**src/rtl/fifo_pkg.sv**
```systemverilog
// rtl/fifo_pkg.sv - shared helpers for the dual-clock FIFO pointer logic
// Purpose: pointer width helper, Gray/binary conversion functions and flag
//          reset values shared by the read-side pointer controller.
// Ports:   none (package).
package fifo_pkg;

    localparam logic EMPTY_RST  = 1'b1;
    localparam logic AEMPTY_RST = 1'b1;

    // Pointer width: one wrap bit above the RAM address.
    function automatic int ptrw(input int addrwidth);
        return addrwidth + 1;
    endfunction

    // Operands are zero-extended to 32 bits; callers truncate to their width.
    function automatic logic [31:0] bin2gray(input logic [31:0] b);
        return b ^ (b >> 1);
    endfunction

    // Each binary bit is the XOR of all Gray bits at or above it, so a
    // prefix XOR over shifted copies works for any zero-extended width.
    function automatic logic [31:0] gray2bin(input logic [31:0] g);
        logic [31:0] b;
        b = g;
        for (int i = 1; i < 32; i++) begin
            b = b ^ (g >> i);
        end
        return b;
    endfunction

endpackage

```
**src/rtl/fifo_gray_sync.sv**
```systemverilog
// rtl/fifo_gray_sync.sv - N-stage flop chain for clock-domain crossing
// Purpose: brings a Gray-coded pointer into the local clock domain.
// Ports:   clk_i  local clock
//          rst_i  asynchronous active-high reset, all stages clear to 0
//          d_i    asynchronous input word
//          q_o    output of the last stage
module fifo_gray_sync #(
    parameter int N = 2,
    parameter int W = 4
) (
    input  logic         clk_i,
    input  logic         rst_i,
    input  logic [W-1:0] d_i,
    output logic [W-1:0] q_o
);

    logic [W-1:0] stage_q [N];

    // Plain flop chain: no logic between stages.
    always_ff @(posedge clk_i or posedge rst_i) begin
        if (rst_i) begin
            for (int i = 0; i < N; i++) begin
                stage_q[i] <= '0;
            end
        end else begin
            stage_q[0] <= d_i;
            for (int i = 1; i < N; i++) begin
                stage_q[i] <= stage_q[i-1];
            end
        end
    end

    assign q_o = stage_q[N-1];

endmodule

```
**src/rtl/fifo_rd_ptr_ctrl.sv**
```systemverilog
// rtl/fifo_rd_ptr_ctrl.sv - read-side pointer and status controller of the dual-clock FIFO
// Purpose: synchronizes the write Gray pointer, keeps the read pointers and
//          produces empty/almost-empty/count/underflow/data-valid.
// Config:  FIFO_SYNC3_EN selects a 3-stage synchronizer (default 2 stages).
// Ports:   rclk          read clock
//          rreset        asynchronous active-high reset
//          re            read request
//          wptr_gray_in  write pointer, Gray, from the write domain
//          raddr         RAM read address
//          ram_re        RAM read enable (accepted read)
//          rptr_gray     registered Gray read pointer to the write domain
//          empty         registered empty flag
//          aempty        registered almost-empty flag
//          rdcnt         registered words available
//          underflow     pulse on a read attempted while empty
//          dvld          RAM data valid, one cycle after an accepted read
module fifo_rd_ptr_ctrl
    import fifo_pkg::*;
#(
    parameter int ADDRWIDTH = 3,
    parameter int AEVAL     = 2
) (
    input  logic                 rclk,
    input  logic                 rreset,
    input  logic                 re,
    input  logic [ADDRWIDTH:0]   wptr_gray_in,
    output logic [ADDRWIDTH-1:0] raddr,
    output logic                 ram_re,
    output logic [ADDRWIDTH:0]   rptr_gray,
    output logic                 empty,
    output logic                 aempty,
    output logic [ADDRWIDTH:0]   rdcnt,
    output logic                 underflow,
    output logic                 dvld
);

    localparam int PTRW = ptrw(ADDRWIDTH);

`ifdef FIFO_SYNC3_EN
    localparam int SYNC_STAGES = 3;
`else
    localparam int SYNC_STAGES = 2;
`endif

    logic [PTRW-1:0] wptr_gray_s;
    logic [PTRW-1:0] wptr_bin_s;
    logic            accept;

    logic [PTRW-1:0] rptr_bin_q,  rptr_bin_d;
    logic [PTRW-1:0] rptr_gray_q, rptr_gray_d;
    logic [PTRW-1:0] rdcnt_q,     rdcnt_d;
    logic            empty_q,     empty_d;
    logic            aempty_q,    aempty_d;
    logic            underflow_q, underflow_d;
    logic            dvld_q,      dvld_d;

    fifo_gray_sync #(
        .N (SYNC_STAGES),
        .W (PTRW)
    ) u_wptr_sync (
        .clk_i (rclk),
        .rst_i (rreset),
        .d_i   (wptr_gray_in),
        .q_o   (wptr_gray_s)
    );

    assign wptr_bin_s = PTRW'(gray2bin(32'(wptr_gray_s)));

    // Gated by the registered empty, so a read can never pass the last word.
    assign accept = re & ~empty_q;

    // The next pointer feeds every flag, so a read and a synchronized write
    // pointer advance on the same edge are resolved consistently.
    always_comb begin
        rptr_bin_d  = rptr_bin_q + PTRW'(accept);
        rptr_gray_d = PTRW'(bin2gray(32'(rptr_bin_d)));
        empty_d     = (rptr_gray_d == wptr_gray_s);
        rdcnt_d     = wptr_bin_s - rptr_bin_d;
        aempty_d    = (rdcnt_d <= PTRW'(AEVAL));
        underflow_d = re & empty_q;
        dvld_d      = accept;
    end

    always_ff @(posedge rclk or posedge rreset) begin
        if (rreset) begin
            rptr_bin_q  <= '0;
            rptr_gray_q <= '0;
            rdcnt_q     <= '0;
            empty_q     <= EMPTY_RST;
            aempty_q    <= AEMPTY_RST;
            underflow_q <= 1'b0;
            dvld_q      <= 1'b0;
        end else begin
            rptr_bin_q  <= rptr_bin_d;
            rptr_gray_q <= rptr_gray_d;
            rdcnt_q     <= rdcnt_d;
            empty_q     <= empty_d;
            aempty_q    <= aempty_d;
            underflow_q <= underflow_d;
            dvld_q      <= dvld_d;
        end
    end

    assign raddr     = rptr_bin_q[ADDRWIDTH-1:0];
    assign ram_re    = accept;
    assign rptr_gray = rptr_gray_q;
    assign empty     = empty_q;
    assign aempty    = aempty_q;
    assign rdcnt     = rdcnt_q;
    assign underflow = underflow_q;
    assign dvld      = dvld_q;

endmodule

```
**config.mk**
```make
export PLATFORM = asap7
export DESIGN_NAME = fifo_rd_ptr_ctrl
export DESIGN_NICKNAME = d
export VERILOG_FILES = /design/src/rtl/fifo_pkg.sv /design/src/rtl/fifo_gray_sync.sv /design/src/rtl/fifo_rd_ptr_ctrl.sv
export SDC_FILE = /design/constraint.sdc
export NUM_CORES = 1
export LEC_CHECK = 0
export BUFFER_PORTS_ARGS = -buffer_cell BUFx2_ASAP7_75t_R
export CORE_AREA = 0.5 0.5 7.5 7.7
export CORNER = BC
export DETAILED_ROUTE_END_ITERATION = 7
export DIE_AREA = 0 0 8 8.2
export HOLD_SLACK_MARGIN = 5.0
export PLACE_DENSITY = 0.47
export SYNTH_ARGS = -nofsm -noshare
export SYNTH_HDL_FRONTEND = slang
export SYNTH_SLANG_ARGS = --single-unit
```
**constraint.sdc**
```tcl
# times in ps, capacitances in fF
create_clock -name rclk -period 590 [get_ports rclk]
set_clock_uncertainty 5 [all_clocks]
set_input_delay 88.5 -clock rclk [delete_from_list [all_inputs] [get_ports rclk]]
set_output_delay 88.5 -clock rclk [all_outputs]
set_load 1 [all_outputs]
```
**asap7_excerpts/config.mk**
```make
# Excerpt of asap7/config.mk
# The design's config.mk overrides what is set with ?=.
export DONT_USE_CELLS          = *x1p*_ASAP7* *xp*_ASAP7*
export DONT_USE_CELLS          += SDF* ICG*
export PLACE_DENSITY ?= 0.60
export MIN_ROUTING_LAYER       ?= M2
export MIN_CLK_ROUTING_LAYER   ?= M4
export MAX_ROUTING_LAYER       ?= M7
```
**asap7_excerpts/tech.lef**
```lef
# Excerpt of asap7/lef/asap7_tech_1x_201209.lef
LAYER M2
  TYPE ROUTING ;
  DIRECTION HORIZONTAL ;
  WIDTH 0.018 ;
  PITCH 0.045 0.036 ;
END M2
LAYER M3
  TYPE ROUTING ;
  DIRECTION VERTICAL ;
  PITCH 0.036 ;
  WIDTH 0.018 ;
END M3
LAYER M4
  TYPE ROUTING ;
  DIRECTION HORIZONTAL ;
  PITCH 0.048 ;
  WIDTH 0.024 ;
END M4
LAYER M5
  TYPE ROUTING ;
  DIRECTION VERTICAL ;
  PITCH 0.048 ;
  WIDTH 0.024 ;
END M5
LAYER M6
  TYPE ROUTING ;
  DIRECTION HORIZONTAL ;
  PITCH 0.064 ;
  WIDTH 0.032 ;
END M6
LAYER M7
  TYPE ROUTING ;
  DIRECTION VERTICAL ;
  PITCH 0.064 ;
  WIDTH 0.032 ;
  TYPE ROUTING ;
  DIRECTION VERTICAL ;
END M7
# Excerpt of asap7/lef/asap7sc7p5t_28_R_1x_220121a.lef
SITE asap7sc7p5t
  CLASS CORE ;
  SIZE 0.054 BY 0.270 ;
END asap7sc7p5t
```
**asap7_excerpts/setRC.tcl**
```tcl
# Excerpt of asap7/setRC.tcl
# kohm/um and fF/um, for estimates until the routed wires are extracted.
set_layer_rc -layer M2 -resistance 4.62311E-02 -capacitance 1.84542E-01
set_layer_rc -layer M3 -resistance 3.63251E-02 -capacitance 1.53955E-01
set_layer_rc -layer M4 -resistance 2.03083E-02 -capacitance 1.89434E-01
set_layer_rc -layer M5 -resistance 1.93005E-02 -capacitance 1.71593E-01
set_layer_rc -layer M6 -resistance 1.18619E-02 -capacitance 1.76146E-01
set_layer_rc -layer M7 -resistance 1.25311E-02 -capacitance 1.47030E-01
set_wire_rc -signal -resistance 3.23151E-02 -capacitance 1.73323E-01
set_wire_rc -clock -resistance 5.13971E-02 -capacitance 1.44549E-01
```
**asap7_excerpts/cells.lib**
```liberty
/* Excerpt of the cell library that the flow read, with its values unchanged. It holds, for a
   selection of cell families, the type with the most total area after synthesis of run 1. It also
   covers part of the worst setup path after synthesis of run 1. Some of that path's arcs have their
   delay table, with only the index points near the path's slews and loads. Where several tables fit
   an arc's edges, the slowest sets its delay; tables that set no delay on this path are left out.
   Further tables are examples, with their first few index points only. Units and nominal
   conditions, the same in each file, are given once. Other cells, attributes and tables are
   omitted. */
/* asap7/lib/NLDM/asap7sc7p5t_AO_RVT_FF_nldm_211120.lib.gz */
library (asap7sc7p5t_AO_RVT_FF_nldm_211120) {
  delay_model : table_lookup;
  capacitive_load_unit (1,ff);
  leakage_power_unit : "1pW";
  time_unit : "1ps";
  voltage_unit : "1V";
  nom_temperature : 0;
  nom_voltage : 0.77;
  operating_conditions (PVT_0P77V_0C) {
    process : 1;
    temperature : 0;
    voltage : 0.77;
  }
  lu_table_template (delay_template_7x7_x1) {
    variable_1 : input_net_transition;
    variable_2 : total_output_net_capacitance;
  }
  cell (AOI211x1_ASAP7_75t_R) {
    area : 0.17496;
    pin (Y) {
      direction : output;
      function : "(!A1 * !B * !C) + (!A2 * !B * !C)";
      max_capacitance : 46.08;
      timing () {
        related_pin : "B";
        timing_sense : negative_unate;
        timing_type : combinational;
        when : "(!A1 * A2 * !C)";
        cell_rise (delay_template_7x7_x1) {
          index_1 ("5, 10, 20");
          index_2 ("0.72, 1.44, 2.88");
          values ( \
            "9.34377, 12.1395, 17.6404", \
            "10.4852, 13.2972, 18.8207", \
            "12.3582, 15.5187, 21.1629" \
          );
        }
      }
    }
    pin (A1) {
      direction : input;
      capacitance : 0.91577;
    }
    pin (A2) {
      direction : input;
      capacitance : 0.997;
    }
    pin (B) {
      direction : input;
      capacitance : 0.975073;
    }
    pin (C) {
      direction : input;
      capacitance : 1.05968;
    }
  }
}
/* asap7/lib/NLDM/asap7sc7p5t_INVBUF_RVT_FF_nldm_220122.lib.gz */
library (asap7sc7p5t_INVBUF_RVT_FF_nldm_211120) {
  power_lut_template (power_template_7x7_x1) {
    variable_1 : input_transition_time;
    variable_2 : total_output_net_capacitance;
  }
  cell (INVx1_ASAP7_75t_R) {
    area : 0.04374;
    leakage_power () {
      value : 32.6162;
    }
    pin (Y) {
      direction : output;
      function : "!A";
      max_capacitance : 46.08;
      internal_power () {
        related_pin : "A";
        rise_power (power_template_7x7_x1) {
          index_1 ("5, 10");
          index_2 ("0.72, 1.44");
          values ( \
            "0.156114, 0.160783", \
            "0.150311, 0.153121" \
          );
        }
      }
    }
    pin (A) {
      direction : input;
      capacitance : 0.683716;
    }
  }
}
/* asap7/lib/NLDM/asap7sc7p5t_SIMPLE_RVT_FF_nldm_211120.lib.gz */
library (asap7sc7p5t_SIMPLE_RVT_FF_nldm_250407) {
  lu_table_template (delay_template_7x7) {
    variable_1 : input_net_transition;
    variable_2 : total_output_net_capacitance;
  }
  cell (AND2x2_ASAP7_75t_R) {
    area : 0.08748;
    cell_leakage_power : 91.3895;
    leakage_power () {
      value : 91.3895;
    }
    pin (Y) {
      direction : output;
      function : "(A * B)";
      max_capacitance : 92.16;
      timing () {
        related_pin : "B";
        timing_sense : positive_unate;
        timing_type : combinational;
        cell_rise (delay_template_7x7) {
          index_1 ("20, 40");
          index_2 ("1.44, 2.88");
          values ( \
            "18.674, 21.1732", \
            "22.2, 24.7497" \
          );
        }
      }
    }
    pin (A) {
      direction : input;
      capacitance : 0.565527;
    }
    pin (B) {
      direction : input;
      capacitance : 0.577011;
    }
  }
  cell (FAx1_ASAP7_75t_R) {
    area : 0.20412;
    cell_leakage_power : 145.43;
    leakage_power () {
      value : 145.43;
    }
    pin (CON) {
      direction : output;
      function : "(!A * !B) + (!A * !CI) + (!B * !CI)";
      max_capacitance : 46.08;
      timing () {
        related_pin : "CI";
        timing_sense : negative_unate;
        timing_type : combinational;
        when : "(A * !B)";
        cell_fall (delay_template_7x7) {
          index_1 ("20, 40, 80");
          index_2 ("0.72, 1.44");
          values ( \
            "15.3452, 18.5059", \
            "19.2568, 23.4233", \
            "24.2047, 29.6151" \
          );
        }
      }
    }
    pin (SN) {
      direction : output;
      function : "(A * B * !CI) + (A * !B * CI) + (!A * B * CI) + (!A * !B * !CI)";
      max_capacitance : 46.08;
    }
    pin (A) {
      direction : input;
      capacitance : 2.04328;
    }
    pin (B) {
      direction : input;
      capacitance : 2.24198;
    }
    pin (CI) {
      direction : input;
      capacitance : 1.65129;
    }
  }
  cell (NAND2x2_ASAP7_75t_R) {
    area : 0.1458;
    pin (Y) {
      direction : output;
      function : "(!A) + (!B)";
      max_capacitance : 92.16;
      timing () {
        related_pin : "B";
        timing_sense : negative_unate;
        timing_type : combinational;
        cell_rise (delay_template_7x7) {
          index_1 ("5, 10");
          index_2 ("2.88, 5.76");
          values ( \
            "8.44249, 12.4331", \
            "10.0419, 14.0515" \
          );
        }
      }
    }
    pin (A) {
      direction : input;
      capacitance : 2.09909;
    }
    pin (B) {
      direction : input;
      capacitance : 2.22176;
    }
  }
  cell (NOR2x1_ASAP7_75t_R) {
    area : 0.08748;
    pin (Y) {
      direction : output;
      function : "(!A * !B)";
      max_capacitance : 46.08;
      timing () {
        related_pin : "B";
        timing_sense : negative_unate;
        timing_type : combinational;
        cell_fall (delay_template_7x7) {
          index_1 ("5, 10, 20, 40");
          index_2 ("0.72, 1.44, 2.88");
          values ( \
            "5.76459, 7.58798, 11.061", \
            "7.09374, 9.07232, 12.5792", \
            "8.81029, 11.4265, 15.6103", \
            "11.1162, 14.5169, 20.0074" \
          );
        }
      }
    }
    pin (A) {
      direction : input;
      capacitance : 1.08944;
    }
    pin (B) {
      direction : input;
      capacitance : 1.10419;
    }
  }
  cell (XNOR2x1_ASAP7_75t_R) {
    area : 0.17496;
    pin (Y) {
      direction : output;
      function : "(A * B) + (!A * !B)";
      max_capacitance : 46.08;
      timing () {
        related_pin : "B";
        timing_sense : positive_unate;
        timing_type : combinational;
        when : "A";
        cell_fall (delay_template_7x7) {
          index_1 ("5, 10");
          index_2 ("0.72, 1.44, 2.88");
          values ( \
            "12.7984, 14.541, 17.7088", \
            "14.4769, 16.2106, 19.374" \
          );
        }
      }
    }
    pin (A) {
      direction : input;
      capacitance : 1.68122;
    }
    pin (B) {
      direction : input;
      capacitance : 1.69924;
    }
  }
  cell (XNOR2x2_ASAP7_75t_R) {
    area : 0.16038;
    cell_leakage_power : 154.365;
    leakage_power () {
      value : 154.365;
    }
    pin (Y) {
      direction : output;
      function : "(A * B) + (!A * !B)";
      max_capacitance : 92.16;
    }
    pin (A) {
      direction : input;
      capacitance : 1.08224;
    }
    pin (B) {
      direction : input;
      capacitance : 1.01434;
    }
  }
  cell (XOR2x2_ASAP7_75t_R) {
    area : 0.16038;
    pin (Y) {
      direction : output;
      function : "(A * !B) + (!A * B)";
      max_capacitance : 92.16;
      timing () {
        related_pin : "B";
        timing_sense : positive_unate;
        timing_type : combinational;
        when : "!A";
        cell_fall (delay_template_7x7) {
          index_1 ("20, 40");
          index_2 ("1.44, 2.88");
          values ( \
            "22.293, 24.8665", \
            "26.215, 28.8467" \
          );
        }
      }
    }
    pin (A) {
      direction : input;
      capacitance : 0.995826;
    }
    pin (B) {
      direction : input;
      capacitance : 1.08174;
    }
  }
}
/* asap7/lib/NLDM/asap7sc7p5t_SEQ_RVT_FF_nldm_220123.lib */
library (asap7sc7p5t_SEQ_RVT_FF_nldm_220123) {
  power_lut_template (passive_power_template_7x1) {
    variable_1 : input_transition_time;
  }
  cell (DFFASRHQNx1_ASAP7_75t_R) {
    area : 0.37908;
    leakage_power () {
      value : 190.671;
    }
    pin (QN) {
      direction : output;
      function : "IQN";
      max_capacitance : 46.08;
    }
    pin (CLK) {
      direction : input;
      capacitance : 0.503152;
      internal_power () {
        when : "(!D * !RESETN * !SETN * !QN)";
        rise_power (passive_power_template_7x1) {
          index_1 ("5, 10, 20");
          values ( \
            "0.3345, 0.32966, 0.324972" \
          );
        }
      }
    }
    pin (D) {
      direction : input;
      capacitance : 0.623429;
    }
    pin (RESETN) {
      direction : input;
      capacitance : 0.802909;
    }
    pin (SETN) {
      direction : input;
      capacitance : 1.16446;
    }
    ff (IQN,IQNN) {
      clear : "!SETN";
      clocked_on : "CLK";
      next_state : "!D";
      preset : "!RESETN";
    }
  }
}
```
== Word-level counts from Yosys, hierarchy flattened ==
Index checks and enable logic that the tools add are counted.

* Bits in registers: 24
* Bits of input ports: 7
* Output and inout bits: 16
* Word-level logic and storage cells: 20

* Add/sub/neg operators: 2
* Order comparisons: 1
* Eq/ne operators: 1
* Bitwise operators: 7

{| class="wikitable"
|+ Operators by type and width
! kind !! number
|-
| 4-bit by 3-bit bitwise XOR with 4-bit output || 2
|-
| 4-bit by 1-bit adder with 4-bit output || 1
|-
| 4-bit == test || 1
|-
| 4-bit by 2-bit less-or-equal comparator with 1-bit output, second input constant || 1
|-
| 4-bit subtractor || 1
|-
| 4-bit by 1-bit bitwise XOR with 4-bit output || 1
|-
| 4-bit by 2-bit bitwise XOR with 4-bit output || 1
|-
| 1-bit AND || 2
|-
| 1-bit NOT || 1
|}

== Depth between registers and ports, before layout ==
Gate-level depths: netlist of run 1.

* Depth in word-level cells: 5
* Mapped depth: 9

== Hierarchy ==
A second synthesis of run 1 with hierarchy kept.

* Cell total of the unflattened synthesis: 88
* Area, all modules: 14.784 µm²

{| class="wikitable"
|+ Modules (own cells, without submodules)
! module !! instances !! cells each !! area an instance (µm²) !! seq. area each (µm²)
|-
| fifo_rd_ptr_ctrl || 1 || 66 || 10.760 || 5.686
|-
| fifo_gray_sync || 1 || 22 || 4.024 || 3.033
|}

== Worst setup path before layout of run 1 ==
OpenSTA, ideal clock, no wires.

* Path type: input to register
* From: input re
* To: register aempty_q, in the netlist aempty
* Setup time: 15.4 ps
* Data arrival time: 241.9 ps
* Required time: 569.6 ps
* Setup slack: 327.7 ps
* Stages: 9
* Path buffers: 0
* Cells stage by stage: NAND2x2 AND2x2 NOR2x1 AND2x2 FAx1 FAx1 XOR2x2 XNOR2x1 AOI211x1

* Cells in the longest elaborated chain, start to end: 4

{| class="wikitable"
|+ Ends and longest elaborated chain
! item !! line !! RTL
|-
| from (decl) || fifo_rd_ptr_ctrl.sv:25 || <nowiki>input logic re,</nowiki>
|-
| 1-bit AND || fifo_rd_ptr_ctrl.sv:70 || <nowiki>assign accept = re & ~empty_q;</nowiki>
|-
| 4-bit by 1-bit adder with 4-bit output || fifo_rd_ptr_ctrl.sv:75 || <nowiki>rptr_bin_d = rptr_bin_q + PTRW'(accept);</nowiki>
|-
| net rptr_bin_d[0] || fifo_rd_ptr_ctrl.sv:49 || <nowiki>logic [PTRW-1:0] rptr_bin_q, rptr_bin_d;</nowiki>
|-
| 4-bit subtractor || fifo_rd_ptr_ctrl.sv:78 || <nowiki>rdcnt_d = wptr_bin_s - rptr_bin_d;</nowiki>
|-
| net rdcnt_d[3] || fifo_rd_ptr_ctrl.sv:51 || <nowiki>logic [PTRW-1:0] rdcnt_q, rdcnt_d;</nowiki>
|-
| 4-bit by 2-bit less-or-equal comparator with 1-bit output || fifo_rd_ptr_ctrl.sv:79 || <nowiki>aempty_d = (rdcnt_d <= PTRW'(AEVAL));</nowiki>
|-
| net aempty_d || fifo_rd_ptr_ctrl.sv:53 || <nowiki>logic aempty_q, aempty_d;</nowiki>
|-
| to (signal assigned) || fifo_rd_ptr_ctrl.sv:98 || <nowiki>aempty_q <= aempty_d;</nowiki>
|-
| to (decl) || fifo_rd_ptr_ctrl.sv:53 ||
|}

The timed path passes the listed nets, and every way through them passes these cells.

== Final worst setup path of run 1 ==
* From: register u_wptr_sync.stage_q (netlist bit u_wptr_sync.q_o[3])
* To: register aempty_q, in the netlist aempty

* Cells in the longest elaborated chain, start to end: 5

{| class="wikitable"
|+ Ends and longest elaborated chain
! item !! line !! RTL
|-
| from (decl) || fifo_gray_sync.sv:17 || <nowiki>logic [W-1:0] stage_q [N];</nowiki>
|-
| from (signal, indexed assignment) || fifo_gray_sync.sv:28 || <nowiki>stage_q[i] <= stage_q[i-1];</nowiki>
|-
| 4-bit by 3-bit bitwise XOR with 4-bit output || fifo_pkg.sv:26 || <nowiki>b = b ^ (g >> i);</nowiki>
|-
| 4-bit by 2-bit bitwise XOR with 4-bit output || fifo_pkg.sv:26 ||
|-
| 4-bit by 1-bit bitwise XOR with 4-bit output (*) || fifo_pkg.sv:26 ||
|-
| 4-bit subtractor (*) || fifo_rd_ptr_ctrl.sv:78 ||
|-
| net rdcnt_d[3] || fifo_rd_ptr_ctrl.sv:51 ||
|-
| 4-bit by 2-bit less-or-equal comparator with 1-bit output (*) || fifo_rd_ptr_ctrl.sv:79 ||
|-
| net aempty_d || fifo_rd_ptr_ctrl.sv:53 ||
|}

The timed path passes the listed nets; every way through them passes the cells marked *.

== Use of the excerpt's cells after synthesis of run 1 ==
{| class="wikitable"
|+ Instances and area
! cell !! number !! area (µm²)
|-
| DFFASRHQNx1 || 23 || 8.719
|-
| INVx1 || 24 || 1.050
|-
| XNOR2x2 || 6 || 0.962
|-
| XOR2x2 || 5 || 0.802
|-
| XNOR2x1 || 4 || 0.700
|-
| FAx1 || 2 || 0.408
|-
| AND2x2 || 3 || 0.262
|-
| NOR2x1 || 3 || 0.262
|-
| AOI211x1 || 1 || 0.175
|-
| NAND2x2 || 1 || 0.146
|-
| types not in the excerpt (6) || 7 || 0.612
|-
| total || 79 || 14.099
|}

== Worst setup path after synthesis of run 1, arc by arc ==
OpenSTA, ideal clock, no wires.

* Path type: input to register
* Arrival at the input port: 88.5 ps

{| class="wikitable"
|+ Arc by arc
! cell !! arc !! edge in and out !! input transition (ps) !! fanout !! output load (fF) !! arc delay (ps)
|-
| NAND2x2 || B -> Y || fall -> rise || 0.0 || 6 || 4.22 || 8.7
|-
| AND2x2 || B -> Y || rise -> rise || 21.6 || 2 || 2.12 || 20.1
|-
| NOR2x1 || B -> Y || rise -> fall || 10.8 || 3 || 2.26 || 11.3
|-
| AND2x2 || A -> Y || fall -> fall || 18.4 || 1 || 2.24 || 20.5
|-
| FAx1 || B -> CON || fall -> rise || 9.3 || 1 || 1.65 || 21.1
|-
| FAx1 || CI -> CON || rise -> fall || 36.1 || 1 || 1.08 || 20.5
|-
| XOR2x2 || B -> Y || fall -> fall || 26.9 || 1 || 1.70 || 24.1
|-
| XNOR2x1 || B -> Y || fall -> fall || 9.6 || 2 || 1.60 || 16.4
|-
| AOI211x1 || B -> Y || fall -> rise || 12.8 || 1 || 0.62 || 10.6
|}

* Data arrival time: 241.9 ps
* Required time: 569.6 ps
* Setup slack: 327.7 ps

==> results of run 1 <==
==> cells in the mapped netlist <==
cell type	n	area, sq um
DFFASRHQNx1	23	8.72
AND2x2	3	0.262
OR3x1	1	0.0875
XOR2x2	5	0.802
XNOR2x1	4	0.700
OR2x2	1	0.0875
OA21x2	2	0.204
INVx1	24	1.05
AND4x1	1	0.102
FAx1	2	0.408
NOR2x1	3	0.262
NAND2x2	1	0.146
TIEHIx1	1	0.0437
AOI211x1	1	0.175
XNOR2x2	6	0.962
AND3x1	1	0.0875
==> worst register-to-register path: stages (launching register included) <==
cell and delay (ps):
DFFASRHQNx1 56, XNOR2x1 24, XNOR2x1 23, XNOR2x1 20, AND2x2 19, FAx1 22
FAx1 21, XOR2x2 24, XNOR2x1 17, AOI211x1 11
==> worst paths after layout <==
kind                                          endpoint  depth (start not counted)  slack, ps
worst max-delay path                            aempty                          9        336
worst min-delay path                u_wptr_sync.q_o[1]                          1         25
worst max register to register                  aempty                          9        336
max in group asynchronous                       aempty                          2        445
worst min register to register      u_wptr_sync.q_o[1]                          1         25
min in group asynchronous       u_wptr_sync.stage_q[6]                          2         79
==> state kept, by name, summed over array words and instances (netlist names) <==
signal	cells
aempty	1
rptr_gray	3
u_wptr_sync.stage_q	4
rdcnt	4
rptr_bin_q	4
underflow	1
u_wptr_sync.q_o	4
dvld	1
empty	1
==> cell families (layout without fill, tap and decap cells) <==
kind of cell,count (synthesis),in the layout,share of synthesized area [%]
other cells,1,23,0.310
xor+xnor,15,15,17.5
buf+inv,24,50,7.45
fa+ha+maj,2,2,2.90
simple gates,11,11,7.34
compound gates,3,3,2.69
flops,23,23,61.8
==> per-layer routing <==
metal / routed length [microns] / global-route usage [%] / up-vias
M7: 0 / 0 / -
M6: 0 / 0 / 0
M5: 8 / 2.05 / 0
M4: 10 / 1.54 / 13
M3: 95 / 8.66 / 29
M2: 66 / 7.79 / 407
M1: - / - / 281
==> power breakdown <==
group | switching [mW] | internal [mW]
Combinational | 0.0640 | 0.0785
Sequential | 0.0105 | 0.0848
Clock | 0.0172 | 0.00911
==> layout make-up <==
type | count | area, sq um
fillers | 253 | 30.0
flip-flops and latches | 23 | 8.72
multi-input cells | 31 | 4.29
repair buffers | 22 | 1.60
well taps | 52 | 1.52
inverters | 24 | 1.05
tie cells | 23 | 1.01
clock buffers | 4 | 0.292
==> impl_results.md, run 1 <==
* Setup Buffers After CTS at 0
* Post-route minimum period at 254 ps
* Critical path start-end classification: reg -> reg
* CTS tree: built
* Critical path required time at 609 ps
* Worst setup SP type: flop
* Most frequent cells in the layout: 26 x BUFx2, 24 x INVx1, 23 x DFFASRHQNx1, 23 x TIEHIx1, 6 x XNOR2x2
* Worst setup startpoint: u_wptr_sync.q_o[3]
* Crit path max-delay family: XOR/XNOR gates
* Setup ws final at 336 ps
* Clock slew at reported path FFs at 26 ps
* Hold Startpoint: u_wptr_sync.stage_q[5]
* DR WL/cell at 1.01 microns
* Setup crit end kind: flop
* Synth unique cells at 16
* Layout area overhead at 31.0%
* Fin. Hold Viols at 0
* Final core utilization at 38.1%
* Hold Slack at 25.4 ps
* Fin crit share at 43.1%
* Post-route DRC at 0
* Cell Rows at 26
* Die Ht at 8.20 microns
* Fmax at 3930 MHz
* Later-pin clock latency in the skew report at 36 ps
* TritonCTS Sinks at 23
* Hold WC Path Type: reg -> reg
* Design Area, Final at 18.5 sq um
* Layout cell share with drive strength beyond 1 at 34.6%
* First-pass GRT wire length at 338 microns
* Post_cts resized at 0
* Worst ir drop on vdd at 0.00189 V
* Buffers on Ports at 22
* Yosys reg bits at 23
* Vias at 730
* DR iter-0 viols at 16
* Tot Pwr at 0.264 mW
* Ys Warns at 1
* Max Slew Vio Count at 0
* Post-Route WL at 181 microns
* GRT Util Overall at 4.11%
* Post-DP HPWL at 149 microns
* Root Buffer: BUFx2
* Worst path max stage delay at 56 ps
* Avg Vias per Cell at 4.08
* Max Root-Sink Buffers at 2
* Vias in the first global route at 797
* Placement Cell Area at 18.2 sq um
* # diodes at 0
* I/O pins at 23
* Placed instance count at 175
* Chip width at 8 microns
* Mapped Area at 14.1 sq um
* Most common cell after layout, fill and taps aside: BUFx2
* Cell Chain, Critical Path: XNOR2x1 > XNOR2x1 > XNOR2x1 > AND2x2 > FAx1 > FAx1 > XOR2x2 > XNOR2x1 > AOI211x1
* Sequential cell area fraction in the yosys report at 61.8%
* Num CTS Buffers at 3
* Slowest CP cell: DFFASRHQNx1
* Sum Neg Setup Slack at 0 ps
* Power Density at 14300 nW/um^2
* CTS hold repair buffers at 0
* Nets@finish at 137
* Max_cap viols at 0
* Buffers & Inverters on Critical Path at 0
* Initial Util at 29.1%
* RSZ-0062 raised after global routing: false
* Post-Synthesis Cells at 79
* H-tree levels at 1
* Syn Area/Cell at 0.178 sq um
* Crit path arrival time at 273 ps
* Non-Filler Instances at 179
* Final setup violation count at 0
* Largest net degree at the start of global routing at 24
* FF-to-FF Start: u_wptr_sync.q_o[3]
* Routability cong. at 0.480
* Least-Margin Pin Slew at 147 ps
* DP Worst Slack at 302 ps
* Leakage dissipation at 7.94 nW
* Crit Path Max Fanout at 3
* Remaining Overflow, GRT at 0
* Outcome: complete, no violations
* Die Area at 65.6 sq um
* Drt pass-1 iters at 2
* ANT nets after route at 0
* Most frequent CP cell: XNOR2x1
* Slew headroom at 54.0%
* Core footprint at 48.5 sq um
No activity file was read; power rests on OpenSTA's default activity.
==> run 2, diff against run 1 <==
- ABC_AREA: default -> 1
- CORE_AREA: 0.5 0.5 7.5 7.7 -> 0.5 0.5 8.4 8.6
- DIE_AREA: 0 0 8 8.2 -> 0 0 8.9 9.1
- PLACE_DENSITY: 0.47 -> 0.45
- clock period: 590 -> 250 ps (I/O delays scaled with it)
==> impl_results.md, run 2 <==
* Remaining Overflow, GRT at 0 (unchanged)
* Placed instance count at 229 (+31%)
* Most frequent cells in the layout: 34 x BUFx2, 30 x INVx1, 23 x DFFASRHQNx1, 23 x TIEHIx1
* Post_cts resized at 0 (unchanged)
* Vias at 1077 (+48%)
* Ys Warns at 1 (unchanged)
* Placement Cell Area at 22.6 sq um (+24%)
* Fin crit share at 96.4% (+53 points)
* Post-Synthesis Cells at 121 (+53%)
* Share of the synthesized area in the top cell type at 48.7% (-13 points)
* Design Area, Final at 23.6 sq um (+28%)
* Initial Util at 29.2% (+0.12 points)
* ANT nets after route at 0 (unchanged)
* Buffers on Ports at 22 (unchanged)
* Post-DP HPWL at 216 microns (+45%)
* Num CTS Buffers at 3 (unchanged)
* Routability cong. at 0.515 (+7.3%)
* Die Area at 81.0 sq um (+23%)
* CTS tree: built
* Non-Filler Instances at 243 (+36%)
* Most area-consuming cells after synthesis: DFFASRHQNx1 49%, AOI21x1 7.8%, INVx1 7.3%
* Largest net degree at the start of global routing at 16 (-33%)
* Chip width at 8.90 microns (+11%)
* Synth Flop Type: DFFASRHQNx1
* Setup crit end kind: flop
* Crit Path Max Fanout at 3 (unchanged)
* GRT Util Overall at 4.69% (+0.58 points)
* Clock slew at reported path FFs at 29 ps (+3 ps)
* Sum Neg Setup Slack at 0 ps (unchanged)
* Layout area overhead at 32.2%
* I/O pins at 23 (unchanged)
* Most common cell after layout, fill and taps aside: BUFx2
* Cell Rows at 29 (+12%)
* Biggest area consumer among synthesized cells: DFFASRHQNx1
* H-tree levels at 1 (unchanged)
* Drt pass-1 iters at 2 (unchanged)
* Crit path arrival time at 260 ps (-13 ps)
* Critical path required time at 269 ps (-340 ps)
* Max_cap viols at 0 (unchanged)
* Post-Route WL at 269 microns (+49%)
* First-pass GRT wire length at 457 microns (+35%)
* Hold WC Path Type: in -> reg
* Max Slew Vio Count at 0 (unchanged)
* Fin. Hold Viols at 0 (unchanged)
* Fmax at 4150 MHz (+5.5%)
* # diodes at 0 (unchanged)
* Slew headroom at 69.9% (+16 points)
* FFs w/ async S/R, synth at 100% (unchanged)
* Nets@finish at 195 (+42%)
* Synth unique cells at 24 (+8)
* TritonCTS Sinks at 23 (unchanged)
* Sequential cell area fraction in the yosys report at 48.7% (-13 points)
* Syn Area/Cell at 0.148 sq um (-17%)
* Tot Pwr at 0.664 mW (+150%)
* Most numerous cell in the Yosys netlist: INVx1
* Layout cell share with drive strength beyond 1 at 31.9% (-2.8 points)
* DR WL/cell at 1.11 microns (+9.5%)
* Max Root-Sink Buffers at 2 (unchanged)
* Post-route minimum period at 241 ps (-13.3 ps)
* Later-pin clock latency in the skew report at 36 ps (about the same)
* Post-route DRC at 0 (unchanged)
* Power Density at 28100 nW/um^2 (+96%)
* DR iter-0 viols at 29 (+13)
* Final core utilization at 38.6% (+0.50 points)
* Post-synth top cells: 30 x INVx1, 23 x DFFASRHQNx1, 12 x AOI21x1
* RSZ-0062 raised after global routing: false
* Avg Vias per Cell at 4.43 (+8.7%)
* Leakage dissipation at 10.3 nW (+30%)
* Worst setup SP type: flop
* Final setup violation count at 0 (unchanged)
* Critical path start-end classification: reg -> reg
* Die Ht at 9.10 microns (+11%)
* Core footprint at 61.3 sq um (+26%)
* Vias in the first global route at 1044 (+31%)
* Least-Margin Pin Slew at 96.2 ps (-50.9 ps)
* Yosys reg bits at 23 (unchanged)
* Mapped Area at 17.9 sq um (+27%)
* Root Buffer: BUFx2
* Worst ir drop on vdd at 0.00479 V (+150%)
* Outcome: complete, no violations
run 2: what timing repair did:
item                                    CTS  global route
hold buffers                              8             0
endpoints found under the setup margin    0             1
endpoints found under the hold margin     4             0
setup buffers                             0             2
run 2: metal layers:
metal	GRT usage, %	vias to the layer above	routed length [microns]
M5	1.11	0	4
M1	-	447	-
M2	9.98	582	104
M3	9.58	41	136
M6	0	0	0
M7	0	-	0
M4	2.11	7	23
run 2: path summary, 6_finish.rpt:
kind	start	to	slack, ps	cells after the start
min in group asynchronous	rreset	rdcnt[0]	13	2
max	u_wptr_sync.q_o[2]	aempty	9	8
min	re	underflow	7	2
max reg2reg	u_wptr_sync.q_o[2]	aempty	9	8
min reg2reg	u_wptr_sync.stage_q[6]	u_wptr_sync.q_o[2]	26	1
max in group asynchronous	rreset	rdcnt[2]	172	3
run 2: power by group:
part | internal, mW | switching (mW)
combinational | 0.162 | 0.229
clock | 0.0215 | 0.0418
sequential | 0.182 | 0.0283
total | 0.365 | 0.299
run 2: stage by stage:
step / hold slack [ps] / setup WS [ps]
after CTS: 6.40 / 5.04
after floorplan: 22.5 / 3.37
after detailed placement: 26.1 / 8.47
after global routing: 5.91 / 0.940
final: 7.29 / 9.02
after global placement: 25.9 / 11.7
run 2: area by class of cell:
type | count | area [sq um]
multi-input combinational | 60 | 7.20
inverter | 33 | 1.50
timing repair buffer | 42 | 3.24
tap | 58 | 1.69
tie | 23 | 1.01
fill | 318 | 37.7
sequential | 23 | 8.72
clock buffer | 4 | 0.292
run 2: cells by family (layout without fill, tap and decap cells):
group           after synthesis  in the layout  share of synthesized area [%]
buf+inv                      37             79                           10.8
simple gates                 30             30                           18.3
compound gates               23             23                           15.0
flops                        23             23                           48.7
xor+xnor                      5              5                           4.65
fa+ha+maj                     2              2                           2.28
other cells                   1             23                          0.244
run 2: worst max-delay path, cell delays in order (launching register included):
cell and delay, ps:
DFFASRHQNx1 49, XOR2x2 34, XOR2x1 22, NOR2x1 16, FAx1 26, FAx1 37, BUFx3 19, OAI21x1 9
AOI21x1 9
==> run 3, diff against run 2 <==
- CORE_AREA: 0.5 0.5 8.4 8.6 -> 0.5 0.5 8.5 8.7
- DIE_AREA: 0 0 8.9 9.1 -> 0 0 9 9.2
- PLACE_DENSITY: 0.45 -> 0.46
- SYNTH_HIERARCHICAL: default -> 1
- SYNTH_MINIMUM_KEEP_SIZE: default -> 0
==> impl_results.md, run 3 <==
* ANT nets after route at 0 (unchanged)
* Sequential cell area fraction in the yosys report at 46.7% (-2.1 points)
* Crit path arrival time at 260 ps (about the same)
* Critical path start-end classification: reg -> reg
* Main combinational cell family by area after synthesis: simple AND/OR/NAND/NOR gates
* Largest net degree at the start of global routing at 16 (unchanged)
* FF-to-FF Start: empty
* Layout area overhead at 30.5%
* Slew headroom at 67.5% (-2.4 points)
* I/O pins at 23 (unchanged)
* P_sw at 0.306 mW (+2.5%)
* Critical path required time at 269 ps (about the same)
* Most frequent cells in the layout: 36 x BUFx2, 25 x INVx1, 23 x DFFASRHQNx1, 23 x TIEHIx1, 12 x AOI21x1
* Max Root-Sink Buffers at 2 (unchanged)
* Hold WC Path Type: in -> reg
* Routability cong. at 0.495 (-3.8%)
* Post-synthesis xor/xnor area fraction at 4.37% (-0.27 points)
* Busiest grt layer: M3
* Final setup violation count at 0 (unchanged)
* Clock slew at reported path FFs at 29 ps (about the same)
* Most area-consuming cells after synthesis: DFFASRHQNx1 47%, AOI21x1 7.5%, OAI21x1 6.9%
* Worst ir drop on vdd at 0.00524 V (+9.4%)
* Yosys reg bits at 23 (unchanged)
* M3 Use GR at 10.1% (+0.48 points)
* First-pass GRT wire length at 487 microns (+6.6%)
* Power Density at 27800 nW/um^2 (-0.91%)
* Fmax at 4160 MHz (+0.13%)
* TritonCTS Sinks at 23 (unchanged)
* Fin crit share at 96.3% (-0.13 points)
* Avg Vias per Cell at 4.47 (+0.90%)
* Buffers on Ports at 22 (unchanged)
* Non-Filler Instances at 250 (+2.9%)
* Layout cell share with drive strength beyond 1 at 37.9% (+6.0 points)
* Least-Margin Pin Slew at 104 ps (+7.64 ps)
* Cell Chain, Critical Path: NAND2x2 > NAND2x2 > INVx1 > OR2x4 > NOR2x2 > FAx1 > FAx1 > BUFx3 > OAI21x1 > AOI21x1
* Mapped Area at 18.7 sq um (+4.4%)
* Later-pin clock latency in the skew report at 36 ps (about the same)
* Remaining Overflow, GRT at 0 (unchanged)
* Slowest CP cell: DFFASRHQNx1
* Post-route minimum period at 241 ps (-0.319 ps)
* DR WL/cell at 1.11 microns (+0.45%)
* Hold Slack at 7.00 ps (-0.289 ps)
* Crit path max-delay family: simple AND/OR/NAND/NOR gates
* H-tree levels at 1 (unchanged)
* Crit Path Max Fanout at 5 (+2)
* Post-synth top cells: 26 x INVx1, 23 x DFFASRHQNx1, 12 x AOI21x1
* Clock Power Share at 9.7% (+0.2 points)
* Reg power frac at 30.5% (-1.2 points)
* P_int at 0.372 mW (+1.8%)
* Comb power frac at 59.8% (+1.0 points)
* Post-Synthesis Cells at 131 (+8.3%)
* Most common cell after layout, fill and taps aside: BUFx2
* Fin. Hold Viols at 0 (unchanged)
* M2 Track Usage GR at 9.74% (-0.24 points)
* Most numerous cell in the Yosys netlist: INVx1
* Biggest area consumer among synthesized cells: DFFASRHQNx1
* Nets@finish at 200 (+2.6%)
* Ys Warns at 33 (+32)
* DR iter-0 viols at 5 (-83%)
* Post-route DRC at 0 (unchanged)
* Initial Util at 29.0% (-0.13 points)
* Switching part of the total at 45.1% (+0.17 points)
* Hold Startpoint: re
* Sum Neg Setup Slack at 0 ps (unchanged)
* FFs w/ async S/R, synth at 100% (unchanged)
* Worst setup SP type: flop
* Design Area, Final at 24.4 sq um (+3.1%)
* Worst path max stage delay at 53 ps (+4 ps)
* Adder-cell area share of the yosys netlist at 2.19% (-0.096 points)
* Leakage dissipation at 10.9 nW (+5.8%)
* Outcome: complete, no violations
* M4 Use GR at 1.38% (-0.73 points)
* Buffers & Inverters on Critical Path at 2 (+1)
* Compound-Gate Fraction of Synth Area at 14.4% (-0.63 points)
* Post-Route WL at 278 microns (+3.3%)
* Max_cap viols at 0 (unchanged)
* Placement Cell Area at 22.6 sq um (+0.19%)
* Placed instance count at 230 (+0.44%)
* Vias in the first global route at 1138 (+9.0%)
* Synth Flop Type: DFFASRHQNx1
* Cell Rows at 30 (+3.4%)
* Max Slew Vio Count at 0 (unchanged)
* Final core utilization at 37.9% (-0.66 points)
* Post-DP HPWL at 225 microns (+3.8%)
* CTS tree: built
* Vias at 1118 (+3.8%)
* Num CTS Buffers at 3 (unchanged)
* Simple-gate share of the synthesized area at 17.7% (-0.62 points)
* Drt pass-1 iters at 2 (unchanged)
* Fill cells at 328 (+3.1%)
* Die Ht at 9.20 microns (+1.1%)
* Setup crit end kind: flop
* Root Buffer: BUFx2
* GRT Util Overall at 4.74% (+0.055 points)
* Chip width at 9 microns (+1.1%)
* Syn Area/Cell at 0.143 sq um (-3.6%)
* Die Area at 82.8 sq um (+2.2%)
* Share of the synthesized area in the top cell type at 46.7% (-2.1 points)
* Core footprint at 64.3 sq um (+4.9%)
* Synth unique cells at 23 (-4.2%)
* # diodes at 0 (unchanged)
* Worst setup startpoint: empty
==> run 3: cell types whose count changed in the layout (fill, tap and decap cells not counted), sizes merged <==
cell | previous run | this run
INV | 33 | 38
==> run 3: metal layers <==
metal	part of all wire, %	routed length [microns]	vias up
M5	2.9	8	0
M1	-	-	460
M4	5.8	16	12
M2	38	105	611
M7	0	0	-
M3	53	147	35
M6	0	0	0
==> run 3: path summary, 6_finish.rpt <==
path | endpoint | slack [ps] | depth (start not counted)
worst max-delay path | aempty | 9 | 10
worst max register to register | aempty | 9 | 10
min in group asynchronous | u_wptr_sync/stage_q[7] | 17 | 4
worst min-delay path | underflow | 7 | 2
max in group asynchronous | empty | 167 | 3
worst min register to register | u_wptr_sync/q_o[1] | 30 | 1
==> run 3: logic make-up (layout without fill, tap and decap cells) <==
family,after synthesis,in the layout
buffers and inverters,46,84
and+or+nand+nor,30,30
xor gates and xnor gates,5,5
other,2,23
adders and majority gates,2,2
DFF,23,23
AOI/OAI and AO/OA,23,23
==> run 3: repair_timing <==
action | in CTS | in global routing
endpoints found under the hold margin | 12 | 0
hold buffers | 10 | 0
setup buffers | 4 | 2
endpoints found under the setup margin | 1 | 1
resized for setup | 3 | 0
cloned | 0 | 0
pin swaps | 4 | 5
==> run 3: cell type report <==
class / instances / area [sq um] / area share [%]
clock buffer: 4 / 0.292 / 1.20
tie: 23 / 1.01 / 4.13
sequential: 23 / 8.72 / 35.8
inverter: 38 / 2.01 / 8.25
tap: 60 / 1.75 / 7.18
multi-input combinational: 60 / 7.33 / 30.1
timing repair buffer: 42 / 3.27 / 13.4
==> run 3: power groups by stage <==
| stage | registers (mW) | logic, mW | clock network, mW |
|---|---|---|---|
| final | 0.207 | 0.406 | 0.0657 |
| after global placement | 0.217 | 0.370 | 0 |
| after detailed placement | 0.217 | 0.372 | 0 |
| after floorplan | 0.199 | 0.323 | 0 |
| after CTS | 0.207 | 0.395 | 0.0683 |
| after global routing | 0.209 | 0.428 | 0.0710 |
==> run 3: per-stage QoR <==
step                      total power [mW]  setup WS [ps]
after CTS                            0.671          0.988
after global routing                 0.709       -0.00114
after global placement               0.586          -1.94
final                                0.678           9.34
after floorplan                      0.522          0.321
after detailed placement             0.589          -4.60
